==> src/rtl/i2s_to_axis_if.sv <==
// ---------------------------------------------------------------------------
// i2s_to_axis_if
//   AXI-Stream audio channel carried from the I2S receiver to its consumer.
//   Signals:
//     tdata  [31:0] sample, sign-extended
//     tid    [2:0]  channel number (0 = left, 1 = right)
//     tvalid        beat valid
//     tready        beat accepted by the consumer
//     tlast         right-channel beat marker (only with I2S_RX_TLAST_EN)
//   Modports: master (receiver side), slave (consumer side).
// ---------------------------------------------------------------------------
interface i2s_to_axis_if;
  logic [31:0] tdata;
  logic [2:0]  tid;
  logic        tvalid;
  logic        tready;
`ifdef I2S_RX_TLAST_EN
  logic        tlast;

  modport master (output tdata, output tid, output tvalid, output tlast, input tready);
  modport slave  (input tdata, input tid, input tvalid, input tlast, output tready);
`else
  modport master (output tdata, output tid, output tvalid, input tready);
  modport slave  (input tdata, input tid, input tvalid, output tready);
`endif
endinterface

==> src/rtl/i2s_to_axis.sv <==
// ---------------------------------------------------------------------------
// i2s_to_axis
//   I2S slave receiver running entirely in the aud_mclk domain. The external
//   SCLK/LRCLK/SDATA pins are synchronised, SCLK rising edges are detected,
//   left/right words are deserialised MSB-first and each complete word is
//   written into a small first-word-fall-through FIFO that feeds an
//   AXI-Stream master (tid = channel).
//
//   Optional feature macro: I2S_RX_TLAST_EN
//     adds tlast on right-channel beats and drops any right word whose
//     preceding left word did not make it into the FIFO, keeping L/R pairs.
//
//   Ports:
//     aud_mclk        sole clock (>= 4x SCLK)
//     aud_mrst        synchronous active-high reset
//     sclk_in         I2S bit clock (asynchronous)
//     lrclk_in        word select, 0 = left, 1 = right (asynchronous)
//     sdata_in        serial data (asynchronous)
//     enable_i        receive enable
//     overflow_clr_i  pulse clearing overflow_o
//     m_axis_aud      AXI-Stream master (i2s_to_axis_if.master)
//     overflow_o      sticky: a word was dropped on a full FIFO
//     frame_err_o     one-cycle pulse: a short word was discarded
// ---------------------------------------------------------------------------
module i2s_to_axis #(
  parameter int SAMPLE_WIDTH   = 16,
  parameter int FIFO_LOG_DEPTH = 2,
  parameter int SYNC_STAGES    = 2
) (
  input  logic          aud_mclk,
  input  logic          aud_mrst,
  input  logic          sclk_in,
  input  logic          lrclk_in,
  input  logic          sdata_in,
  input  logic          enable_i,
  input  logic          overflow_clr_i,
  i2s_to_axis_if.master m_axis_aud,
  output logic          overflow_o,
  output logic          frame_err_o
);

  localparam int CNT_W = $clog2(SAMPLE_WIDTH + 1);
  localparam int DEPTH = 1 << FIFO_LOG_DEPTH;
  localparam logic [CNT_W-1:0]          CNT_FULL  = CNT_W'(SAMPLE_WIDTH);
  localparam logic [CNT_W-1:0]          CNT_ONE   = CNT_W'(1);
  localparam logic [FIFO_LOG_DEPTH:0]   FIFO_FULL = (FIFO_LOG_DEPTH + 1)'(DEPTH);
  localparam logic [FIFO_LOG_DEPTH:0]   LVL_ONE   = (FIFO_LOG_DEPTH + 1)'(1);
  localparam logic [FIFO_LOG_DEPTH-1:0] PTR_ONE   = FIFO_LOG_DEPTH'(1);

  typedef enum logic [1:0] {
    S_IDLE = 2'd0,
    S_SYNC = 2'd1,
    S_RUN  = 2'd2
  } state_t;

  // Sign-extend a captured word to the 32-bit stream width.
  function automatic logic [31:0] sext(input logic [SAMPLE_WIDTH-1:0] w);
    sext = 32'($signed(w));
  endfunction

  logic [SYNC_STAGES-1:0]    sclk_sync_r, lr_sync_r, sdata_sync_r;
  logic                      sclk_prev_r;
  logic                      lr_q_r;
  state_t                    state_r;
  logic [CNT_W-1:0]          bit_cnt_r;
  logic [SAMPLE_WIDTH-1:0]   shift_r;
  logic [SAMPLE_WIDTH-1:0]   mem_r [DEPTH];
  logic                      mem_ch_r [DEPTH];
  logic [FIFO_LOG_DEPTH-1:0] wr_ptr_r, rd_ptr_r;
  logic [FIFO_LOG_DEPTH:0]   count_r;
  logic                      overflow_r, frame_err_r;
`ifdef I2S_RX_TLAST_EN
  logic                      left_ok_r;
`endif

  logic                    sclk_s, lr_s, sdata_s, bit_stb_s, lr_change_s;
  logic [SAMPLE_WIDTH-1:0] word_s;
  logic [CNT_W-1:0]        cnt_next_s;
  logic                    word_done_s, word_full_s, pair_ok_s, push_req_s;
  logic                    valid_s, pop_s, full_s, push_s, ovf_evt_s, short_s;

  // Edge detect, word assembly and FIFO push/pop decisions.
  always_comb begin
    sclk_s      = sclk_sync_r[SYNC_STAGES-1];
    lr_s        = lr_sync_r[SYNC_STAGES-1];
    sdata_s     = sdata_sync_r[SYNC_STAGES-1];
    bit_stb_s   = sclk_s & ~sclk_prev_r;
    lr_change_s = bit_stb_s & (lr_s != lr_q_r);
    // Bits past SAMPLE_WIDTH are ignored, which MSB-aligns long slots.
    if (bit_cnt_r < CNT_FULL) begin
      word_s     = {shift_r[SAMPLE_WIDTH-2:0], sdata_s};
      cnt_next_s = bit_cnt_r + CNT_ONE;
    end else begin
      word_s     = shift_r;
      cnt_next_s = bit_cnt_r;
    end
    word_done_s = (state_r == S_RUN) & enable_i & lr_change_s;
    word_full_s = (cnt_next_s == CNT_FULL);
`ifdef I2S_RX_TLAST_EN
    pair_ok_s   = ~lr_q_r | left_ok_r;
`else
    pair_ok_s   = 1'b1;
`endif
    push_req_s  = word_done_s & word_full_s & pair_ok_s;
    valid_s     = (count_r != '0);
    pop_s       = valid_s & m_axis_aud.tready;
    full_s      = (count_r == FIFO_FULL);
    // A pop in the same cycle frees the slot the push needs.
    push_s      = push_req_s & (~full_s | pop_s);
    ovf_evt_s   = push_req_s & full_s & ~pop_s;
    short_s     = word_done_s & ~word_full_s;
  end

  // Input synchronisers, SCLK edge history and previous LR sample.
  always_ff @(posedge aud_mclk) begin
    if (aud_mrst) begin
      sclk_sync_r  <= '0;
      lr_sync_r    <= '0;
      sdata_sync_r <= '0;
      sclk_prev_r  <= 1'b0;
      lr_q_r       <= 1'b0;
    end else begin
      sclk_sync_r  <= {sclk_sync_r[SYNC_STAGES-2:0], sclk_in};
      lr_sync_r    <= {lr_sync_r[SYNC_STAGES-2:0], lrclk_in};
      sdata_sync_r <= {sdata_sync_r[SYNC_STAGES-2:0], sdata_in};
      sclk_prev_r  <= sclk_s;
      if (bit_stb_s) begin
        lr_q_r <= lr_s;
      end
    end
  end

  // Framing FSM with bit counter and shift register; enable loss wins.
  always_ff @(posedge aud_mclk) begin
    if (aud_mrst) begin
      state_r   <= S_IDLE;
      bit_cnt_r <= '0;
      shift_r   <= '0;
`ifdef I2S_RX_TLAST_EN
      left_ok_r <= 1'b0;
`endif
    end else if (!enable_i) begin
      state_r   <= S_IDLE;
      bit_cnt_r <= '0;
`ifdef I2S_RX_TLAST_EN
      left_ok_r <= 1'b0;
`endif
    end else begin
      case (state_r)
        S_IDLE: begin
          state_r   <= S_SYNC;
          bit_cnt_r <= '0;
        end
        S_SYNC: begin
          if (lr_change_s) begin
            state_r   <= S_RUN;
            bit_cnt_r <= '0;
          end
        end
        S_RUN: begin
          if (lr_change_s) begin
            bit_cnt_r <= '0;
`ifdef I2S_RX_TLAST_EN
            // Only a left word that reached the FIFO licenses the next right.
            left_ok_r <= ~lr_q_r & push_s;
`endif
          end else if (bit_stb_s) begin
            bit_cnt_r <= cnt_next_s;
            shift_r   <= word_s;
          end
        end
        default: begin
          state_r   <= S_IDLE;
          bit_cnt_r <= '0;
        end
      endcase
    end
  end

  // FIFO storage; contents are qualified by count_r so need no reset.
  always_ff @(posedge aud_mclk) begin
    if (push_s) begin
      mem_r[wr_ptr_r]    <= word_s;
      mem_ch_r[wr_ptr_r] <= lr_q_r;
    end
  end

  // FIFO pointers and fill level.
  always_ff @(posedge aud_mclk) begin
    if (aud_mrst) begin
      wr_ptr_r <= '0;
      rd_ptr_r <= '0;
      count_r  <= '0;
    end else begin
      if (push_s) begin
        wr_ptr_r <= wr_ptr_r + PTR_ONE;
      end
      if (pop_s) begin
        rd_ptr_r <= rd_ptr_r + PTR_ONE;
      end
      case ({push_s, pop_s})
        2'b10:   count_r <= count_r + LVL_ONE;
        2'b01:   count_r <= count_r - LVL_ONE;
        default: count_r <= count_r;
      endcase
    end
  end

  // Status flags: overflow set beats a same-cycle clear.
  always_ff @(posedge aud_mclk) begin
    if (aud_mrst) begin
      overflow_r  <= 1'b0;
      frame_err_r <= 1'b0;
    end else begin
      if (ovf_evt_s) begin
        overflow_r <= 1'b1;
      end else if (overflow_clr_i) begin
        overflow_r <= 1'b0;
      end
      frame_err_r <= short_s;
    end
  end

  // Stream outputs read straight from FIFO registers, zero when empty.
  assign m_axis_aud.tvalid = valid_s;
  assign m_axis_aud.tdata  = valid_s ? sext(mem_r[rd_ptr_r]) : 32'h0000_0000;
  assign m_axis_aud.tid    = {2'b00, valid_s & mem_ch_r[rd_ptr_r]};
`ifdef I2S_RX_TLAST_EN
  assign m_axis_aud.tlast  = valid_s & mem_ch_r[rd_ptr_r];
`endif
  assign overflow_o        = overflow_r;
  assign frame_err_o       = frame_err_r;

endmodule

==> src/flat_wrapper.sv <==
// flat-port wrapper written by rule: the top's interface ports become plain ports
module i2s_to_axis_flat 
#(
  parameter int SAMPLE_WIDTH   = 16,
  parameter int FIFO_LOG_DEPTH = 2,
  parameter int SYNC_STAGES    = 2
)
  (aud_mclk, aud_mrst, sclk_in, lrclk_in, sdata_in, enable_i, overflow_clr_i, overflow_o, frame_err_o, m_axis_aud_tdata, m_axis_aud_tid, m_axis_aud_tvalid, m_axis_aud_tready);
  i2s_to_axis_if m_axis_aud_i ();
  input  logic aud_mclk;
  input  logic aud_mrst;
  input  logic sclk_in;
  input  logic lrclk_in;
  input  logic sdata_in;
  input  logic enable_i;
  input  logic overflow_clr_i;
  output logic overflow_o;
  output logic frame_err_o;
  output wire logic [$bits(m_axis_aud_i.tdata)-1:0] m_axis_aud_tdata;
  output wire logic [$bits(m_axis_aud_i.tid)-1:0] m_axis_aud_tid;
  output wire logic [$bits(m_axis_aud_i.tvalid)-1:0] m_axis_aud_tvalid;
  input wire logic [$bits(m_axis_aud_i.tready)-1:0] m_axis_aud_tready;
  assign m_axis_aud_tdata = m_axis_aud_i.tdata;
  assign m_axis_aud_tid = m_axis_aud_i.tid;
  assign m_axis_aud_tvalid = m_axis_aud_i.tvalid;
  assign m_axis_aud_i.tready = m_axis_aud_tready;
  i2s_to_axis #(.SAMPLE_WIDTH(SAMPLE_WIDTH), .FIFO_LOG_DEPTH(FIFO_LOG_DEPTH), .SYNC_STAGES(SYNC_STAGES)) u_core (.aud_mclk(aud_mclk), .aud_mrst(aud_mrst), .sclk_in(sclk_in), .lrclk_in(lrclk_in), .sdata_in(sdata_in), .enable_i(enable_i), .overflow_clr_i(overflow_clr_i), .m_axis_aud(m_axis_aud_i), .overflow_o(overflow_o), .frame_err_o(frame_err_o));
endmodule
==> config.mk <==
export PLATFORM = asap7
export DESIGN_NAME = i2s_to_axis_flat
export DESIGN_NICKNAME = d
export VERILOG_FILES = /design/src/rtl/i2s_to_axis_if.sv /design/src/rtl/i2s_to_axis.sv /design/src/flat_wrapper.sv
export SDC_FILE = /design/constraint.sdc
export NUM_CORES = 1
export LEC_CHECK = 0
export BUFFER_PORTS_ARGS = -buffer_cell BUFx2_ASAP7_75t_R
export CAP_MARGIN = 20
export CORE_MARGIN = 1.2
export CORE_UTILIZATION = 35
export CORNER = WC
export CTS_CLUSTER_DIAMETER = 50
export CTS_CLUSTER_SIZE = 25
export DETAILED_ROUTE_END_ITERATION = 8
export GPL_ROUTABILITY_DRIVEN = 0
export PLACE_DENSITY = 0.57
export SLEW_MARGIN = 20
export SYNTH_ARGS = -nofsm -noshare
export SYNTH_HDL_FRONTEND = slang
export SYNTH_SLANG_ARGS = --single-unit
==> constraint.sdc <==
# times in ps, capacitances in fF
create_clock -name aud_mclk -period 510 [get_ports aud_mclk]
set_clock_uncertainty 15 [all_clocks]
set_input_delay 25.5 -clock aud_mclk [delete_from_list [all_inputs] [get_ports aud_mclk]]
set_output_delay 25.5 -clock aud_mclk [all_outputs]
set_load 3 [all_outputs]
==> results of run 1 <==
layer usage:
metal | GRT usage, % | up-vias
M7 | 0 | -
M6 | 0 | 0
M5 | 1.69 | 0
M4 | 1.52 | 53
M3 | 11.0 | 192
M2 | 12.9 | 2665
M1 | - | 2047
state kept, by name, summed over array words and instances (netlist names), named ones only:
name	flops
u_core.sclk_sync_r	2
u_core.lr_q_r	1
u_core.wr_ptr_r	2
u_core.sdata_sync_r	2
u_core.bit_cnt_r	5
u_core.count_r	3
u_core.frame_err_o	1
u_core.overflow_o	1
u_core.sclk_prev_r	1
u_core.mem_r	64
u_core.shift_r	16
u_core.lr_sync_r	2
u_core.mem_ch_r	4
u_core.rd_ptr_r	2
u_core.state_r	2
worst min-delay path, stage by stage:
cell and delay (ps):
BUFx2 23, BUFx2 26, BUFx2 26, AND2x2 26
BUFx2 26
through the flow:
stage	worst slack, ps	hold slack (ps)
detailed placement	21.4	46.1
global route	-9.29	2.60
CTS	0.297	4.64
finish	8.23	8.32
global placement	27.3	45.9
floorplan	-1.23	20.1
path summary, 6_finish.rpt:
check	start	end	slack, ps	cells past startpoint
max	flop	m_axis_aud_tdata[4]	8	4
min	lrclk_in	u_core.lr_sync_r[0]$_SDFF_PP0_	8	5
max reg2reg	u_core.bit_cnt_r[2]$_SDFFE_PP0P_	u_core.mem_r[0][8]$_DFFE_PP_	17	7
min reg2reg	u_core.lr_sync_r[0]$_SDFF_PP0_	u_core.lr_sync_r[1]$_SDFF_PP0_	57	1
cells in the mapped netlist:
cell        n  area share [%]
AND2x2     24             2.7
AND3x1     10             1.1
AND4x1      4            0.53
AND5x1      2            0.30
AO211x2     1            0.30
AO21x1      8            0.90
AO221x1     1            0.19
AO22x1      1            0.17
AO32x1      1            0.15
AOI21x1    13             2.0
BUFx2      66             6.2
BUFx3       6            0.68
BUFx4f      1            0.15
BUFx6f      4            0.75
DFFHQNx1  110              41
INVx1      56             3.2
INVx3       1           0.094
NAND2x1   126              14
NAND3x1     1            0.21
NOR2x1     10             1.1
NOR3x1      1            0.21
OA211x2    53             8.0
OA21x2     94              12
OAI21x1     3            0.45
OAI22x1     1            0.19
OR2x2       2            0.23
OR3x1       7            0.79
OR4x1       4            0.53
OR5x1       3            0.45
TIELOx1     1           0.056
XNOR2x1     1            0.23
XNOR2x2     1            0.21
XOR2x2      1            0.21
power breakdown:
group	leakage, nW	total [mW]	internal [mW]	switching [mW]
clock network	37.4	0.122	0.0536	0.0681
registers	323	0.207	0.201	0.00556
logic	719	0.0256	0.0160	0.00889
total	1080	0.354	0.270	0.0826
repair_timing:
| item | CTS | global route |
|---|---|---|
| cloned | 0 | 1 |
| hold buffers | 20 | 0 |
| setup endpoints to repair | 29 | 47 |
| setup buffers | 2 | 3 |
| endpoints found under the hold margin | 23 | 0 |
| pin swaps | 0 | 0 |
| resized for setup | 3 | 3 |
cell families (layout without fill, tap and decap cells):
group | Yosys count | after routing | share of synthesized area (%)
AO/OA/AOI/OAI | 176 | 177 | 24.6
XOR/XNOR | 3 | 3 | 0.638
buffers and inverters | 134 | 157 | 11.0
flip-flops | 110 | 110 | 41.3
other | 1 | 2 | 0.0563
AND/OR/NAND/NOR | 194 | 194 | 22.4
final cells by class:
class | instances | area (sq um)
clock buffers | 12 | 1.68
inverters | 57 | 2.54
tie cells | 2 | 0.0875
fillers | 1054 | 133
multi-input cells | 374 | 37.1
flip-flops and latches | 110 | 32.1
well taps | 108 | 3.15
repair buffers | 84 | 6.60
clock inverters | 4 | 0.598
cell usage in the layout, fill, tap and decap left out, types with 2 or more instances in the layout:
master and count:
BUFx2 75, INVx1 55, AO21x1 8, OA21x2 95, TIELOx1 2, BUFx6f 4, INVx5 2, NOR2x1 10
AND4x1 4, OR2x2 2, AOI21x1 13, AND2x2 24, NAND2x1 126, OR5x1 3, AND5x1 2, AND3x1 10
OR3x1 7, INVx3 2, OR4x1 4, BUFx10 2, BUFx3 4, DFFHQNx1 108, OAI21x1 3, BUFx4 9
OA211x2 53
==> metrics.txt, run 1 <==
Seq cells post-synth=110; Clock Tree Buf Depth=2; dpl cell area=79.5 sq um; max_cap viols=0; CTS tree=built; Worst Path Buf+Inv=2; Vias per Instance=6.60; final std cells w/o fill=751; Rows=54; Crit Path Max Fanout=44; clk sinks=110; Inserted Clock Buffers=9; status=finished clean; drt pass-1 iters=4; DRC=0; number of routed nets with antenna violations=0; GR Util All Layers=5.56%; Core Region=roughly 220 sq um; M3 WL=651 um; clock latency on the worst-skew pair=between 100 and 150 ps; critical path class=flop to primary output; Slowest-stage cell, CP=DFFHQNx3; unique cell type count in the Yosys netlist=33; Hold Fails Final Rpt=0; Yosys Warn Count=1; Starting Density=35.9%; routed len/inst=1.79 um; largest net degree at the start of global routing=45; Seq/Total Area, Yosys=41.3%; Final Instance Area=83.9 sq um; required time worst endpoint=roughly 470 ps; Tot Pwr=between 0.3 and 0.4 mW; Die Height=~17 um; Final HPWL DP=906 um; # setup viols final=0; Final Slew Violations=0; layout cell share with drive strength beyond 1=between 40 and 50%; Startpoint Class=flop; antenna cells=0; setup TNS=0 ps; CP Data Arrival Time=461 ps; number of global-route vias before repair=roughly 4,700; vias=just under 5,000; global-route wire length before repair=2.20 mm; Clk pin slew, worst setup/hold paths=51 ps; power per cell area=4220 mW/mm^2; Final period util=98.4%; CP Cell Sequence=BUFx10 -> OA211x2 -> OA21x2 -> BUFx2; Slew headroom=53.7%; Die Width=17.3 um; Synth Cell Area=between 70 and 80 sq um; # port buffers=between 40 and 50; Slew @ Worst Pin=~150 ps; CTS root buffer=BUFx4; highest cell delay on the worst timing path=135 ps; synth-to-layout area growth=7.98%; cells after synthesis=618; fin util=38.7%; highest metal used=M5; Overflow after GRT=0; family with the most delay on the worst path=flip-flops; wl on M2=586 um; crit end category=primary output; placed cell count=709; drt total wl=1.34 mm; Hold WC Path Type=primary input to flop; syn_area_per_cell=0.126 sq um; total die area=roughly 300 sq um; M4 wire len=66 um; Ports=between 40 and 50; Leakage=1080 nW; number of H-tree levels=3; min cycle time layout=502 ps; drt initial violations=136; VDD IR max=1.28 mV; maximum clock frequency=approximately 2000 MHz; Total Nets Final=646
No activity file was read; power rests on OpenSTA's default activity.
==> run 2, diff against run 1 <==
- GPL_TIMING_DRIVEN: default -> 0
- MAX_ROUTING_LAYER: default -> M5
- REMOVE_ABC_BUFFERS: default -> 1
==> run 2 against run 1 <==
Net effect:
- core utilization is 4.0 points higher
- clock power is 16% higher
- critical path type is now flop to flop
- highest routed layer unchanged
- critical endpoint is now u_core.mem_r[1][7]$_DFFE_PP_
- register-to-register slack worse by 25 ps
- clock-buffer cell count is 3 higher
- the flow now finishes with violations (setup timing)
- global-route usage is 2.2 points higher
==> metrics.txt, run 2 (same netlist as run 1, synthesis figures left out) <==
placed cell count=727 (+2.5%); Inserted Clock Buffers=9 (unchanged); Clk pin slew, worst setup/hold paths=47 ps (-4 ps); antenna cells=0 (unchanged); number of routed nets with antenna violations=0 (unchanged); Die Width=17.3 um (unchanged); total die area=299 sq um (unchanged); fin util=42.7% (+4.0 points); Overflow after GRT=0 (unchanged); DRC=0 (unchanged); largest net degree at the start of global routing=24 (-47%); Clock Tree Buf Depth=2 (unchanged); number of H-tree levels=3 (unchanged); Final Slew Violations=0 (unchanged); # setup viols final=8 (+8); most flop-heavy register=u_core.mem_r; number of global-route vias before repair=4,874 (+4.5%); routed len/inst=1.82 um (+1.8%); failing checks=setup timing; largest registers=u_core.mem_r: 64 flops, u_core.shift_r: 16 flops, u_core.bit_cnt_r: 5 flops; status=complete, but fails checks; drt pass-1 iters=3 (-1); drt initial violations=76 (-44%); max reg flops=64 (unchanged); Vias per Instance=6.44 (-2.5%); min cycle time layout=518 ps (+16.0 ps); Setup WS post-layout=-7.72 ps (-16.0 ps); RSZ-0062 raised after global routing=true; Layout fillers=1,020 (-3.2%); Hold Fails Final Rpt=0 (unchanged); global-route wire length before repair=2.34 mm (+6.4%); maximum clock frequency=1930 MHz (-3.1%); clock latency on the worst-skew pair=99 ps (about the same); Final HPWL DP=997 um (+10%); Slew headroom=53.4% (-0.26 points); Rows=54 (unchanged); Core Region=217 sq um (unchanged); Starting Density=35.9% (unchanged); crit end category=flop; CTS tree=built; sequential cell area=32.1 sq um (about the same); power per cell area=4080 mW/mm^2 (-3.4%); VDD IR max=1.63 mV (+27%); most frequent cells in the layout=NAND2x1, DFFHQNx1, OA21x2; Slew @ Worst Pin=149 ps (+0.817 ps); multi-input combinational cell area=38.3 sq um (+3.3%); critical path class=flop to flop; GR Util All Layers=7.79% (+2.2 points); Final period util=102% (+3.1 points); layout cell share with drive strength beyond 1=50.7% (+6.9 points); Startpoint Class=flop; Crit Path Max Fanout=8 (-82%); drt total wl=1.46 mm (+8.3%); max_cap viols=0 (unchanged); vias=5,144 (+3.8%); final std cells w/o fill=799 (+6.4%); CP Data Arrival Time=583 ps (+121 ps); clk sinks=110 (unchanged); Ports=46 (unchanged); Leakage=1330 nW (+23%); CTS root buffer=BUFx4; Hold WC Path Type=primary input to flop; required time worst endpoint=575 ps (+105 ps); Total Nets Final=694 (+7.4%); Die Height=17.3 um (unchanged); synth-to-layout area growth=19.0%; # port buffers=43 (unchanged)
==> run 2: cell types whose count changed in the layout (fill, tap and decap cells not counted), moves of 8 or more <==
| cell | before | now |
|---|---|---|
| BUFx2 | 75 | 83 |
| BUFx3 | 4 | 16 |
| BUFx12f | 0 | 10 |
| NAND2x2 | 0 | 19 |
| NAND2x1 | 126 | 107 |
| BUFx6f | 4 | 17 |
==> run 2: power breakdown <==
group          internal, mW  switching [mW]
registers             0.201         0.00604
clock network        0.0767          0.0657
logic                0.0173         0.00909
==> run 2: timing repair <==
action	CTS	global route
gates resized for setup	59	16
hold buffers	19	0
gates cloned	4	0
setup buffers	22	15
hold endpoints to repair	21	0
pin swaps	8	6
endpoints found under the setup margin	106	87
==> run 2: layout make-up <==
type	instances	area share [%]
multi-input cells	375	41.5
flip-flops and latches	110	34.8
repair buffers	131	14.4
well taps	108	3.41
inverters	57	2.87
clock buffers	15	2.65
clock inverters	1	0.347
tie cells	2	0.0946
==> run 2: path summary, 6_finish.rpt <==
| kind | end | from | cells past startpoint | slack, ps |
|---|---|---|---|---|
| worst min-delay path | u_core.bit_cnt_r[3]$_SDFFE_PP0P_ | enable_i | 4 | 5 |
| worst max-delay path | u_core.mem_r[1][7]$_DFFE_PP_ | u_core.bit_cnt_r[4]$_SDFFE_PP0P_ | 10 | -8 |
| worst min register to register | u_core.sdata_sync_r[1]$_SDFF_PP0_ | u_core.sdata_sync_r[0]$_SDFF_PP0_ | 1 | 54 |
| worst max register to register | u_core.mem_r[1][7]$_DFFE_PP_ | u_core.bit_cnt_r[4]$_SDFFE_PP0P_ | 10 | -8 |
==> run 2: per-stage QoR <==
stage	hold slack, ps	setup slack [ps]	TNS, ps	power (mW)	instance area (sq um)
floorplan	1.82	-240	-20288	0.235	71.7
global placement	46.0	-334	-30733	0.237	78.0
detailed placement	46.1	-151	-8799	0.239	82.5
CTS	2.74	-8.68	-133	0.378	90.9
global route	2.20	-16.5	-213	0.386	92.4
finish	4.77	-7.72	-36.4	0.377	92.4
==> run 2: routing by layer <==
metal | share of wire, % | routed length, um | up-vias | track usage, %
M2 | 42 | 616 | 2825 | 13.4
M5 | 1.4 | 20 | 0 | 0.968
M4 | 4.9 | 72 | 21 | 1.86
M7 | 0 | 0 | - | -
M6 | 0 | 0 | 0 | -
M1 | - | - | 2144 | -
M3 | 51 | 746 | 154 | 12.7
==> run 2: worst max-delay path, cell delays in order (launching register included) <==
cell      delay (ps)
DFFHQNx1          93
BUFx6f            38
INVx11            10
OR5x1             68
AO211x2           51
OR4x1             77
BUFx6f            38
BUFx12f           27
BUFx12f           28
NAND2x2           15
OA21x2            34
==> run 3, diff against run 2 <==
- PLACE_DENSITY: 0.57 -> 0.66
==> run 3 against run 2 <==
Net effect:
- the flow still finishes with violations (setup timing)
- via count increased by 0.86%
- clock power decreased by 30%
- clock-buffer cell count decreased by 1
- sequential share of layout area increased by 0.16 points
- global-route usage decreased by 0.11 points
- first-iteration DRC count increased by 70%
- worst hold slack improved by 2.0 ps
- sequential power about the same
- non-clock buffer count decreased by 2
- die area unchanged
- largest cell class unchanged
==> metrics.txt, run 3 (same netlist as run 1, synthesis figures left out) <==
total die area=299 sq um (unchanged); # setup viols final=1 (-7); r2r endpoint=u_core.mem_r[0][3]$_DFFE_PP_; largest registers=u_core.mem_r: 64 flops, u_core.shift_r: 16 flops, u_core.bit_cnt_r: 5 flops; largest net degree at the start of global routing=29 (+21%); critical path class=flop to flop; Core Region=217 sq um (unchanged); Slew headroom=50.5% (-3.0 points); Vias per Instance=6.53 (+1.4%); drt initial violations=129 (+70%); status=complete, but fails checks; crit end category=flop; clock latency on the worst-skew pair=98 ps (-2 ps); Worst Path Buf+Inv=4 (-1); drt total wl=1.45 mm (-0.48%); Final Slew Violations=0 (unchanged); r2r setup slk=-2 ps (+6 ps); Slowest-stage cell, CP=DFFHQNx2; Ports=46 (unchanged); number of global-route vias before repair=4,871 (-0.062%); family with the most delay on the worst path=simple AND/OR/NAND/NOR gates; most flop-heavy register=u_core.mem_r; Hold WC Path Type=primary input to flop; layout cell share with drive strength beyond 1=51.1% (+0.44 points); Total Nets Final=692 (-0.29%); drt pass-1 iters=4 (+1); Starting Density=35.9% (unchanged); clk sinks=110 (unchanged); reg2reg path depth=9 (-1); dpl cell area=81.7 sq um (-1.0%); GR Util All Layers=7.67% (-0.11 points); Clk pin slew, worst setup/hold paths=44 ps (-3 ps); required time worst endpoint=572 ps (-3 ps); placed cell count=722 (-0.69%); Crit Path Max Fanout=8 (unchanged); power per cell area=3640 mW/mm^2 (-11%); Setup WS post-layout=-1.83 ps (+5.89 ps); maximum clock frequency=1950 MHz (+1.2%); synth-to-layout area growth=18.5%; antenna cells=0 (unchanged); DRC=0 (unchanged); VDD IR max=1.39 mV (-14%); Hold Fails Final Rpt=0 (unchanged); most frequent cells in the layout=DFFHQNx1, NAND2x1, OA21x2; Leakage=1350 nW (+1.7%); number of H-tree levels=3 (unchanged); Rows=54 (unchanged); CP Data Arrival Time=574 ps (-9 ps); min cycle time layout=512 ps (-5.89 ps); Tot Pwr=0.335 mW (-11%); CTS root buffer=BUFx4; vias=5,188 (+0.86%); WP depth=9 (-1); CP endpoint=u_core.mem_r[0][3]$_DFFE_PP_; commonest non-fill, non-tap cell in the layout=DFFHQNx1; Worst path most repeated cell=BUFx6f; reg2reg start=u_core.bit_cnt_r[4]$_SDFFE_PP0P_; Final Instance Area=92.0 sq um (-0.43%); CTS tree=built; failing checks=setup timing; Final period util=100% (-1.2 points); CP Cell Sequence=BUFx6f -> INVx6 -> OR5x1 -> AO211x2 -> OR4x1 -> BUFx3 -> BUFx6f -> NAND2x1 -> OA21x2; Die Height=17.3 um (unchanged); global-route wire length before repair=2.32 mm (-0.81%); # port buffers=43 (unchanged); routed len/inst=1.82 um (about the same); max reg flops=64 (unchanged); CP Launch Point=u_core.bit_cnt_r[4]$_SDFFE_PP0P_; max_cap viols=0 (unchanged); number of routed nets with antenna violations=0 (unchanged); RSZ-0062 raised after global routing=true; M3 WL=743 um (-0.40%); Die Width=17.3 um (unchanged); Final HPWL DP=961 um (-3.6%); highest cell delay on the worst timing path=98 ps (+5 ps); Clock Tree Buf Depth=2 (unchanged); final std cells w/o fill=795 (-0.50%); wl on M2=587 um (-4.7%); Overflow after GRT=0 (unchanged); Slew @ Worst Pin=158 ps (+9.44 ps); Inserted Clock Buffers=9 (unchanged); M4 wire len=86 um (+19%); Startpoint Class=flop; Hold Slack=6.80 ps (+2.03 ps)
[run 3: what timing repair did]
action / CTS / global route
resized for setup: 48 / 53
gates cloned: 2 / 0
hold buffers: 19 / 0
pin swaps: 8 / 12
hold endpoints to repair: 20 / 0
endpoints found under the setup margin: 107 / 86
setup buffers: 26 / 16
[run 3: final cells by class]
type	count	area (sq um)
Inverter	57	2.60
Timing Repair Buffer	129	14.0
Clock buffer	14	1.55
Fill cell	1007	124
Multi-Input combinational cell	375	38.5
Tap cell	108	3.15
Tie cell	2	0.0875
Sequential cell	110	32.1
[run 3: where the power goes]
part,switching [mW],internal [mW]
clock,0.0590,0.0412
combinational,0.00907,0.0170
sequential,0.00619,0.201
total,0.0742,0.259
[run 3: how the worst min path moves through the flow]
stage	start	end	slack, ps	cells past startpoint
after floorplan	aud_mrst	u_core.count_r[1]$_SDFFE_PP0P_	2	1
after global placement	sdata_in	u_core.sdata_sync_r[0]$_SDFF_PP0_	46	2
after detailed placement	lrclk_in	u_core.lr_sync_r[0]$_SDFF_PP0_	46	2
after CTS	aud_mrst	u_core.count_r[2]$_SDFFE_PP0P_	3	5
after global routing	aud_mrst	u_core.count_r[2]$_SDFFE_PP0P_	3	5
final	aud_mrst	u_core.count_r[2]$_SDFFE_PP0P_	7	5
[run 3: worst reg2reg max path: cells and delay by family, from the launching register on]
kind	cells	stage delay [ps]
compound gates	2	84
buf+inv	4	126
flops	1	98
simple gates	3	170
[run 3: stage by stage]
stage                     TNS (ps)  setup slack, ps  util (%)
after floorplan             -20288             -240         -
final                        -1.83            -1.83      42.5
after global routing          -216            -12.2      42.5
after global placement      -31504             -345      36.0
after CTS                     -241            -18.5      41.2
after detailed placement    -11888             -195      37.7
[run 3: metal layers]
metal	up-vias	share of wire (%)	track usage [%]
M7	-	0	-
M6	0	0	-
M5	0	2.2	1.28
M4	39	5.9	1.79
M3	194	51	12.3
M2	2817	41	13.3
M1	2138	-	-
